--- src/rtl/clk_div_ctrl.sv ---
// Programmable clock divider: period/high-time pair with a one-deep pending update,
// glitch-free stop at the period boundary. Define CLK_DIV_CYCLE_CNT_EN to add cycle_cnt.
module clk_div_ctrl #(
    parameter int unsigned CNT_W = 8
) (
    input  logic             clk,
    input  logic             rst,
    input  logic             en,
    input  logic             cfg_valid,
    output logic             cfg_ready,
    input  logic [CNT_W-1:0] cfg_period,
    input  logic [CNT_W-1:0] cfg_ton,
    output logic             clk_out,
    output logic             rise_pulse,
    output logic             busy,
    output logic             cfg_err
`ifdef CLK_DIV_CYCLE_CNT_EN
    ,
    output logic [15:0]      cycle_cnt
`endif
);

    typedef enum logic [1:0] {StIdle, StRun, StStop} state_e;

    state_e           state_q, state_d;
    logic [CNT_W-1:0] cnt_q, cnt_d;
    logic [CNT_W-1:0] per_q, per_d;
    logic [CNT_W-1:0] ton_q, ton_d;
    logic [CNT_W-1:0] pend_per_q, pend_per_d;
    logic [CNT_W-1:0] pend_ton_q, pend_ton_d;
    logic             pend_vld_q, pend_vld_d;
    logic             clk_out_q, clk_out_d;
    logic             rise_q, rise_d;
    logic             err_q, err_d;
    logic             boundary;
    logic             cfg_acc;
    logic             cfg_legal;
    logic             apply_pend;

    assign boundary  = (cnt_q == per_q - CNT_W'(1));
    assign cfg_acc   = cfg_valid && !pend_vld_q;
    assign cfg_legal = (cfg_period >= CNT_W'(2)) && (cfg_ton != '0) && (cfg_ton < cfg_period);
    assign apply_pend = pend_vld_q && (boundary || state_q == StIdle);

    // State register
    always_ff @(posedge clk) begin
        if (rst) begin
            state_q <= StIdle;
        end else begin
            state_q <= state_d;
        end
    end

    // Next-state logic; a stop request only takes effect at a period boundary
    always_comb begin
        state_d = state_q;
        unique case (state_q)
            StIdle: if (en) state_d = StRun;
            StRun:  if (!en) state_d = boundary ? StIdle : StStop;
            StStop: begin
                if (en) begin
                    state_d = StRun;
                end else if (boundary) begin
                    state_d = StIdle;
                end
            end
            default: state_d = StIdle;
        endcase
    end

    // Datapath next-state: configuration, phase counter, registered waveform
    always_comb begin
        per_d      = per_q;
        ton_d      = ton_q;
        pend_per_d = pend_per_q;
        pend_ton_d = pend_ton_q;
        pend_vld_d = pend_vld_q;
        err_d      = cfg_acc && !cfg_legal;

        if (apply_pend) begin
            per_d      = pend_per_q;
            ton_d      = pend_ton_q;
            pend_vld_d = 1'b0;
        end

        // cfg_acc requires an empty pending slot, so it never collides with apply_pend
        if (cfg_acc && cfg_legal) begin
            if (state_q == StIdle) begin
                per_d = cfg_period;
                ton_d = cfg_ton;
            end else begin
                pend_per_d = cfg_period;
                pend_ton_d = cfg_ton;
                pend_vld_d = 1'b1;
            end
        end

        if (state_q == StIdle || state_d == StIdle || boundary) begin
            cnt_d = '0;
        end else begin
            cnt_d = cnt_q + CNT_W'(1);
        end

        // Computed from next-cycle count and pair so clk_out lines up with cnt
        clk_out_d = (state_d != StIdle) && (cnt_d >= per_d - ton_d);
        rise_d    = clk_out_d && !clk_out_q;
    end

    always_ff @(posedge clk) begin
        if (rst) begin
            cnt_q      <= '0;
            per_q      <= CNT_W'(2);
            ton_q      <= CNT_W'(1);
            pend_per_q <= '0;
            pend_ton_q <= '0;
            pend_vld_q <= 1'b0;
            clk_out_q  <= 1'b0;
            rise_q     <= 1'b0;
            err_q      <= 1'b0;
        end else begin
            cnt_q      <= cnt_d;
            per_q      <= per_d;
            ton_q      <= ton_d;
            pend_per_q <= pend_per_d;
            pend_ton_q <= pend_ton_d;
            pend_vld_q <= pend_vld_d;
            clk_out_q  <= clk_out_d;
            rise_q     <= rise_d;
            err_q      <= err_d;
        end
    end

    // Outputs
    always_comb begin
        busy       = (state_q != StIdle);
        cfg_ready  = !pend_vld_q;
        clk_out    = clk_out_q;
        rise_pulse = rise_q;
        cfg_err    = err_q;
    end

`ifdef CLK_DIV_CYCLE_CNT_EN
    logic [15:0] cyc_q;

    always_ff @(posedge clk) begin
        if (rst) begin
            cyc_q <= 16'd0;
        end else if (rise_d) begin
            cyc_q <= cyc_q + 16'd1;
        end
    end

    assign cycle_cnt = cyc_q;
`endif

endmodule

--- config.mk ---
export PLATFORM = ihp-sg13g2
export DESIGN_NAME = clk_div_ctrl
export DESIGN_NICKNAME = d
export VERILOG_FILES = /design/src/rtl/clk_div_ctrl.sv
export SDC_FILE = /design/constraint.sdc
export NUM_CORES = 1
export LEC_CHECK = 0
export BUFFER_PORTS_ARGS = -buffer_cell sg13g2_buf_1
export CAP_MARGIN = 20
export CORE_ASPECT_RATIO = 1.2
export CORE_MARGIN = 22
export CORE_UTILIZATION = 60
export CTS_CLUSTER_DIAMETER = 50
export DETAILED_ROUTE_END_ITERATION = 8
export HOLD_SLACK_MARGIN = 0.02
export PLACE_DENSITY = 0.84
export SYNTH_ARGS = -nofsm -noshare
export SYNTH_HDL_FRONTEND = slang
export SYNTH_SLANG_ARGS = --single-unit
export TNS_END_PERCENT = 100
--- constraint.sdc ---
create_clock -name clk -period 8.3 [get_ports clk]
set_input_delay 0.415 -clock clk [delete_from_list [all_inputs] [get_ports clk]]
set_output_delay 0.415 -clock clk [all_outputs]
set_load 0.02 [all_outputs]
==> results of run 1 <==
[registers in the layout, indices dropped and copies added, names as in the netlist]
name        cells
ton_q           8
pend_ton_q      8
per_q           8
clk_out         1
pend_vld_q      1
state_q         2
rise_pulse      1
cfg_err         1
pend_per_q      8
cnt_q           8
[routing by layer]
metal   global-route usage, %  routed length [um]  vias up  part of all wire, %
Metal5                      0                   0        -                    0
Metal1                      -                   -     1499                    -
Metal4                  0.599                 722        0                  6.8
Metal3                   10.4                4150      117                   39
Metal2                   21.2                5770     1262                   54
[worst register-to-register path, stage delays in order, from the launching register on]
cell	delay, ns
dfrbpq_1	0.23
nor4_2	0.26
mux2_1	0.21
nand3b_1	0.13
a21o_1	0.20
or3_1	0.18
buf_1	0.15
a221oi_1	0.33
nand4_1	0.22
nand4_1	0.14
and3_1	0.16
nor3_1	0.05
or4_1	0.25
a221oi_1	0.19
a21o_1	0.15
a22oi_1	0.08
o21ai_1	0.09
[synth_stat cells]
master    instances
a21oi_2           1
nand2_1          33
or3_1             4
buf_2             2
nor3_1            8
dfrbpq_1         46
tiehi             1
xor2_1           13
and2_1            8
buf_1            17
xnor2_1          11
nor2b_1          18
nand2b_1         31
nor4_2            1
a21oi_1          41
nand3b_1          3
a221oi_1         10
or4_1             2
nor4_1            9
a21o_1            5
inv_1            22
nand4_1           8
and3_1            6
buf_8             1
nor2_1           33
mux2_1           19
and4_1            1
nand3_1          12
nor2_2            1
buf_4             3
or2_1             8
a22oi_1           8
o21ai_1          10
[metrics by stage]
| step | cells | worst slack [ns] | util [%] |
|---|---|---|---|
| floorplan | 441 | 5.66 | - |
| global placement | 460 | 5.07 | 65.5 |
| detailed placement | 460 | 5.03 | 65.5 |
| CTS | 471 | 5.20 | 67.0 |
| global route | 471 | 4.99 | 67.0 |
| finish | 471 | 5.16 | 67.0 |
[cell families (layout without fill, tap and decap cells)]
family                 after synthesis  count (layout)  share of synthesized area, %
AND/OR/NAND/NOR                    186             186                          29.3
AO/OA/AOI/OAI                       75              75                          13.5
XOR/XNOR                            24              24                          6.08
flip-flops                          46              46                          39.3
buffers and inverters               45              75                          5.73
multiplexers                        19              19                          6.01
other                                1              46                         0.127
[power by group through the flow]
stage / sequential [uW] / clock (uW) / combinational, uW
after floorplan: 316 / 0 / 79.5
after global placement: 318 / 0 / 94.7
after detailed placement: 318 / 0 / 97.9
after CTS: 314 / 93.2 / 98.3
after global routing: 314 / 100 / 110
final: 314 / 91.0 / 99.8
[layout make-up]
| class | instances | area [um^2] | share of cell area, % |
|---|---|---|---|
| Clock inverter | 2 | 10.9 | 0.173 |
| Sequential cell | 46 | 2250 | 35.8 |
| Inverter | 22 | 120 | 1.90 |
| Timing Repair Buffer | 42 | 305 | 4.84 |
| Multi-Input combinational cell | 304 | 3140 | 49.9 |
| Tie cell | 46 | 334 | 5.30 |
| Clock buffer | 9 | 131 | 2.07 |
[how the worst min path moves through the flow]
stage                               start                         end  slack [ns]  cells after the start
6_report       pend_ton_q[1]$_SDFFE_PP0P_  pend_ton_q[1]$_SDFFE_PP0P_        0.31                      2
5_1_grt                                en       state_q[1]$_SDFF_PP0_        0.29                      2
4_1_cts                                en       state_q[1]$_SDFF_PP0_        0.29                      2
3_5_place_dp   pend_ton_q[1]$_SDFFE_PP0P_  pend_ton_q[1]$_SDFFE_PP0P_        0.30                      2
3_3_place_gp   pend_ton_q[1]$_SDFFE_PP0P_  pend_ton_q[1]$_SDFFE_PP0P_        0.29                      2
2_1_floorplan  pend_per_q[1]$_SDFFE_PP0P_  pend_per_q[1]$_SDFFE_PP0P_        0.28                      2
==> flow_summary.yaml, run 1 <==
floorplanning:
  tapCellCount: 0
  row_count: 28
  coreArea_um2: 9400
  die_area_um2: 20100
  dieWidth_um: 133
  die-height_um: 151
  ioPinCount: 25
  initial_core_util_pct: 61.0
power:
  clkPwrFrac_pct: 18.0
  seqPwrFrac_pct: 62.2
  power.leakage_uw: 0.215
  p_comb_share_pct: 19.8
  total_power_uw: 505
  p_int_uw: 393
  p_sw_uw: 112
  swShare_pct: 22.1
  irDropWorstVdd_uv: 716
  p_per_area_nw_per_um2: 80.2
detailed_routing:
  totalWireLength_um: 10600
  drc: 0
  vias: 2878
  wl_per_cell_um: 22.6
  ant_nets: 0
  dr.pass1.iters: 4
  drtIter0Drc: 229
  viasPerCell: 6.11
critical_path:
  crit_cells: 16
  worstPathRequired_ns: 8.40
  crit_family: "simple AND/OR/NAND/NOR gates"
  rr_startpoint: "per_q[0]$_SDFF_PP0_"
  ff2ff_path_depth: 16
  endpoint: "clk_out$_SDFF_PP0_"
  crit_path_end_kind: "register"
  path_max_fanout: 8
  r2r_slack_ns: 5.16
  critPathMaxStageDelay_ns: 0.33
  path_cells: "nor4_2, mux2_1, nand3b_1, a21o_1, or3_1, buf_1, a221oi_1, nand4_1, nand4_1, and3_1, nor3_1, or4_1, a221oi_1, a21o_1, a22oi_1, o21ai_1"
  cp.buffers_inverters: 1
  cp.arrival_ns: 3.24
  worst-setup-path-type: "register to register"
  slowest_stage: "a221oi_1"
  crit_start: "per_q[0]$_SDFF_PP0_"
  startpoint_type: "register"
  r2r_end: "clk_out$_SDFF_PP0_"
yosys:
  synth_top_area_share_pct: 39.3
  ys_warn_count: 1
  yosysSeqAreaShare_pct: 39.3
  syn-instance-count: 396
  netlist_area_um2: 5730
  synth_area_leaders: "dfrbpq_1, a21oi_1, mux2_1"
  avgSynthCellArea_um2: 14.5
  synth_cell_types: 33
  synth-seq-cells: 46
  yosysTopAreaCell: "dfrbpq_1"
sta:
  drv_fanout: 0
  hold_viol_final: 0
  tightest_slew_ns: 0.367
  fin_hold_ws_ns: 0.307
  slew_viol_final: 0
  skew_ns: 0.00829
  min_period_ns: 3.14
  relSlewSlack_pct: 85.4
  tns_ns: 0
  period_share_pct: 37.8
  setup_viol: 0
  rsz0062_at_grt: "false"
  fmax_mhz: 319
cts:
  clock_latency_ns: 0.23
  ctsHoldBuffers: 0
  htree_levels: 3
  ctsResizeCount: 0
  clk_pin_slew_ns: 0.05
  cts_buffers: 9
  cts_setup_buffers: 0
  tritoncts: "done"
  cts.sinks: 46
  clk_path_buf_depth: 2
  ctsRootBufferMaster: "buf_4"
placed_design:
  placed_area_um2: 6150
  routabilityCongestion: 0.488
  portBuffers: 24
  dp_hpwl_um: 8640
run_status:
  status: "finished clean"
finish:
  final_cell_mix: "dfrbpq_1, tiehi, buf_1"
  drive_above_1_share_pct: 2.55
  area_delta_synth_final_pct: 9.84
  fillers: 500
  final_area_um2: 6300
  nets: 491
  n_antenna_cell: 0
global_routing:
  grt-ovfl-total: 0
  track_usage_pct: 7.63
  grt_pass1_vias: 2955
  grt_max_degree: 9
  grt_pass1_wl_um: 17600
  antenna_found_initial: 0
min_path:
  min_path_type: "register to register"
job:
  max_cap_violations: 0
Note: power is estimated with default switching activity, not from simulation.
==> inputs of run 2 (changes only) <==
CORE_UTILIZATION = 55   (was 60)
PLACE_DENSITY = 0.81   (was 0.84)
clock period = 2.8 ns   (was 8.3 ns; I/O delays follow)
==> run 2 against run 1 <==
Against the previous run: critical path depth rose by 3; total power rose to 3.1 times the previous value; largest power group unchanged; setup slack got worse by 5.1 ns; critical endpoint unchanged.
==> flow_summary.yaml, run 2 (same netlist as run 1, synthesis figures left out) <==
run_status:
  status: "finished clean"
floorplanning:
  tapCellCount: 0
  coreArea_um2: 10200
  initial_core_util_pct: 56.4
  row_count: 29
  die-height_um: 156
  die_area_um2: 21400
  dieWidth_um: 137
  ioPinCount: 25
critical_path:
  r2r_end: "clk_out$_SDFF_PP0_"
  startpoint_type: "register"
  r2r_slack_ns: 0.04
  ff2ff_path_depth: 19
  slowest_stage: "nor4_1"
  cp.buffers_inverters: 4
  worstPathRequired_ns: 2.90
  crit_cells: 19
  path_cells: "buf_1, nor2_1, nor4_1, a221oi_1, a21o_1, or3_1, buf_4, a221oi_1, nand4_1, nand4_1, buf_2, buf_1, nand4_1, nand2_1, xnor2_1, or2_1, and4_1, a22oi_1, o21ai_1"
  rr_startpoint: "per_q[0]$_SDFF_PP0_"
  cp.arrival_ns: 2.86
  path_max_fanout: 5
  crit_family: "simple AND/OR/NAND/NOR gates"
  worst-setup-path-type: "register to register"
  crit_top_cell: "nand4_1"
  crit_path_end_kind: "register"
  critPathMaxStageDelay_ns: 0.22
sta:
  skew_ns: 0.00434
  fmax_mhz: 363
  slew_viol_final: 0
  hold_viol_final: 0
  period_share_pct: 98.5
  drv_fanout: 0
  relSlewSlack_pct: 88.9
  rsz0062_at_grt: "true"
  min_period_ns: 2.76
  worst_slack_ns: 0.0429
  setup_viol: 0
  tightest_slew_ns: 0.279
min_path:
  hold_path_end: "cfg_err$_SDFF_PP0_"
  worstHoldPathCells: 3
  worstHoldStart: "cfg_valid"
  min_path_type: "input pin to register"
cts:
  ctsRootBufferMaster: "buf_4"
  clock_latency_ns: 0.23
  htree_levels: 3
  cts_buffers: 9
  cts.sinks: 46
  tritoncts: "done"
  clk_path_buf_depth: 2
  clk_pin_slew_ns: 0.04
global_routing:
  grt_pass1_wl_um: 17400
  grt_pass1_vias: 2867
  grt_max_degree: 9
  grt-ovfl-total: 0
  antenna_found_initial: 0
  track_usage_pct: 7.18
detailed_routing:
  viasPerCell: 6.10
  drc: 0
  drtIter0Drc: 302
  routedLengthmetal2_um: 6180
  dr.pass1.iters: 5
  totalWireLength_um: 11200
  wl_per_cell_um: 21.9
  ant_nets: 0
  wl_metal4_um: 751
  vias: 3121
  wl_metal3_um: 4260
finish:
  drive_above_1_share_pct: 4.88
  final_util_pct: 65.7
  n_antenna_cell: 0
  layout_commonest_cell: "buf_1"
  area_delta_synth_final_pct: 16.3
  final_area_um2: 6670
  nets: 532
  fillers: 540
  final_cell_mix: "buf_1, tiehi, dfrbpq_1"
placed_design:
  portBuffers: 24
  placed_area_um2: 6300
  dp_hpwl_um: 8850
  routabilityCongestion: 0.481
  post-place-ws_ns: -0.0480
power:
  p_per_area_nw_per_um2: 231
  power.leakage_uw: 0.243
  swShare_pct: 22.6
  p_comb_share_pct: 22.3
  p_sw_uw: 347
  seqPwrFrac_pct: 60.4
  p_int_uw: 1190
  irDropWorstVdd_uv: 4710
  clkPwrFrac_pct: 17.3
job:
  max_cap_violations: 0
-- run 2: worst min-delay path: cells and delay by family --
family	cells	cell delay, ns
buf+inv	1	0.06
simple gates	2	0.09
-- run 2: layer usage --
metal	track usage, %	part of all wire (%)
Metal2	20.5	55
Metal3	9.60	38
Metal4	0.202	6.7
Metal5	0	0.063
-- run 2: final cells by class --
class	instances	area, um^2	share of cell area [%]
Clock inverter	2	10.9	0.163
Sequential cell	46	2260	33.9
Tie cell	46	334	5.01
Timing Repair Buffer	83	650	9.74
Multi-Input combinational cell	304	3170	47.5
Inverter	22	120	1.80
Clock buffer	9	131	1.96
-- run 2: worst max-delay path by stage --
stage,startpoint,to
after global placement,per_q[1]$_SDFF_PP1_,clk_out$_SDFF_PP0_
after detailed placement,per_q[1]$_SDFF_PP1_,clk_out$_SDFF_PP0_
after CTS,per_q[1]$_SDFF_PP1_,clk_out$_SDFF_PP0_
final,per_q[0]$_SDFF_PP0_,clk_out$_SDFF_PP0_
after global routing,per_q[1]$_SDFF_PP1_,clk_out$_SDFF_PP0_
after floorplan,per_q[0]$_SDFF_PP0_,clk_out$_SDFF_PP0_
-- run 2: timing repair --
action                                  CTS  global route
setup buffers                             3            17
hold endpoints to repair                  1             0
endpoints found under the setup margin    2             2
pin swaps                                 3            23
resized for setup                         0            13
hold buffers                              1             0
-- run 2: per-stage QoR --
stage	cells	total power, uW	hold WS (ns)	TNS (ns)
2_1_floorplan	441	1170	0.196	0
3_3_place_gp	480	1230	0.273	0
3_5_place_dp	480	1250	0.274	-0.0824
4_1_cts	495	1510	0.0684	0
5_1_grt	512	1600	0.0809	-0.274
6_report	512	1540	0.0865	0
-- run 2: power by group through the flow --
stage | combinational (uW) | clock, uW | sequential (uW)
2_1_floorplan | 235 | 0 | 938
3_3_place_gp | 293 | 0 | 940
3_5_place_dp | 305 | 0 | 941
4_1_cts | 308 | 278 | 929
5_1_grt | 374 | 299 | 930
6_report | 343 | 267 | 930
==> inputs of run 3 (changes only) <==
GPL_TIMING_DRIVEN = 0   (was unset)
PLACE_DENSITY = unset   (was 0.81)
PLACE_DENSITY_LB_ADDON = 0.05   (was unset)
==> run 3 against run 2 <==
Against the previous run: the flow now finishes with violations (setup timing); routed wire length increased by 6.1%; combinational power about the same; utilization grew 0.66 points; sequential share of layout area shrank 0.28 points.
==> flow_summary.yaml, run 3 (same netlist as run 1, synthesis figures left out) <==
sta:
  skew_ns: 0.00612
  tns_ns: -0.215
  relSlewSlack_pct: 84.7
  period_share_pct: 104
  rsz0062_at_grt: "true"
  fin_hold_ws_ns: 0.0620
  tightest_slew_ns: 0.384
  worst_slack_ns: -0.126
  min_period_ns: 2.93
  drv_fanout: 0
  setup_viol: 2
  slew_viol_final: 0
  hold_viol_final: 0
  fmax_mhz: 342
global_routing:
  track_usage_pct: 7.68
  grt_pass1_vias: 2913
  antenna_found_initial: 0
  grt-ovfl-total: 0
  grt_pass1_wl_um: 18100
  grt_max_degree: 9
power:
  power.leakage_uw: 0.235
  irDropWorstVdd_uv: 2960
  p_per_area_nw_per_um2: 229
  total_power_uw: 1540
critical_path:
  rr_startpoint: "per_q[0]$_SDFF_PP0_"
  crit_path_end_kind: "register"
  worstPathRequired_ns: 2.90
  r2r_slack_ns: -0.11
  path_max_fanout: 8
  r2r_end: "clk_out$_SDFF_PP0_"
  ff2ff_path_depth: 18
  cp.arrival_ns: 3.02
  startpoint_type: "input pin"
  worst-setup-path-type: "input pin to register"
detailed_routing:
  dr.pass1.iters: 4
  drc: 0
  drtIter0Drc: 223
  viasPerCell: 5.88
  totalWireLength_um: 11900
  ant_nets: 0
  wl_per_cell_um: 23.0
  vias: 3041
placed_design:
  routabilityCongestion: 0.513
  placed_area_um2: 6310
  dp_hpwl_um: 9220
  portBuffers: 22
run_status:
  violations: "setup timing"
  status: "complete, but fails checks"
cts:
  tritoncts: "done"
  cts_buffers: 9
  ctsRootBufferMaster: "buf_4"
  clock_latency_ns: 0.23
  htree_levels: 3
  clk_pin_slew_ns: 0.05
  cts.sinks: 46
  clk_path_buf_depth: 2
min_path:
  min_path_type: "input pin to register"
  worstHoldPathCells: 2
  hold_path_end: "cfg_err$_SDFF_PP0_"
  worstHoldStart: "rst"
floorplanning:
  die_area_um2: 21400
  ioPinCount: 25
  die-height_um: 156
  row_count: 29
  tapCellCount: 0
  initial_core_util_pct: 56.4
  dieWidth_um: 137
  coreArea_um2: 10200
finish:
  drive_above_1_share_pct: 6.38
  final_area_um2: 6740
  final_cell_mix: "buf_1, tiehi, dfrbpq_1"
  n_antenna_cell: 0
  fillers: 552
  layout_commonest_cell: "buf_1"
  area_delta_synth_final_pct: 17.5
  final_util_pct: 66.3
  nets: 537
job:
  max_cap_violations: 0
## run 3: cell count changes in the layout (fill, tap and decap cells not counted), moves of 2 or more
cell      before  now
dfrbpq_1      44   42
dfrbpq_2       2    4
nor2_1        33   31
buf_2          4    6
buf_1         75   77
nor2_2         1    3
## run 3: metrics by stage
stage,setup slack [ns],std cells
after floorplan,0.160,441
after global placement,-0.235,463
after detailed placement,-0.429,476
after CTS,-0.133,505
after global routing,-0.348,517
final,-0.126,517
## run 3: worst max-delay path by stage
stage                   startpoint  cells past startpoint            endpoint
2_1_floorplan  per_q[0]$_SDFF_PP0_                     18  clk_out$_SDFF_PP0_
3_3_place_gp            cfg_ton[6]                     17  clk_out$_SDFF_PP0_
3_5_place_dp            cfg_ton[6]                     20  clk_out$_SDFF_PP0_
4_1_cts        per_q[0]$_SDFF_PP0_                     19  clk_out$_SDFF_PP0_
5_1_grt                 cfg_ton[6]                     21  clk_out$_SDFF_PP0_
6_report                cfg_ton[6]                     21  clk_out$_SDFF_PP0_
## run 3: final cells by class
cell class,count,area (um^2),share of cell area (%)
tie cells,46,334,4.96
clock inverters,2,10.9,0.162
clock buffers,9,131,1.94
flip-flops and latches,46,2260,33.6
multi-input cells,304,3180,47.3
inverters,22,120,1.78
plain buffers,21,180,2.67
repair buffers,67,517,7.68
## run 3: layer usage
layer / global-route usage [%] / up-vias / wire [um]
Metal3: 10.3 / 91 / 4550
Metal5: 0 / - / 0
Metal2: 22.2 / 1358 / 6680
Metal1: - / 1592 / -
Metal4: 0.0448 / 0 / 644
## run 3: power breakdown
group	internal (uW)	total (uW)	switching (uW)
logic	153	340	187
registers	918	930	12.1
clock network	120	269	149
total	1190	1540	348
## run 3: what timing repair did
item | 4_1_cts | 5_1_grt
setup buffers | 18 | 13
endpoints found under the setup margin | 2 | 2
hold buffers | 0 | 1
endpoints found under the hold margin | 0 | 1
gates resized for setup | 8 | 10
pin swaps | 10 | 17
## run 3: worst max-delay path, cell delays in order
cell and delay, ns:
buf_1 0.12, nand2b_1 0.13, o21ai_1 0.06, nor4_1 0.34, a21oi_2 0.16, buf_2 0.15
and2_1 0.09, buf_1 0.10, buf_2 0.10, buf_2 0.12, a221oi_1 0.26, nand2b_1 0.13
nand4_1 0.08, buf_1 0.09, and3_1 0.13, nor3_2 0.05, or4_1 0.24, a221oi_1 0.21
a21o_1 0.16, a22oi_1 0.07, o21ai_1 0.11
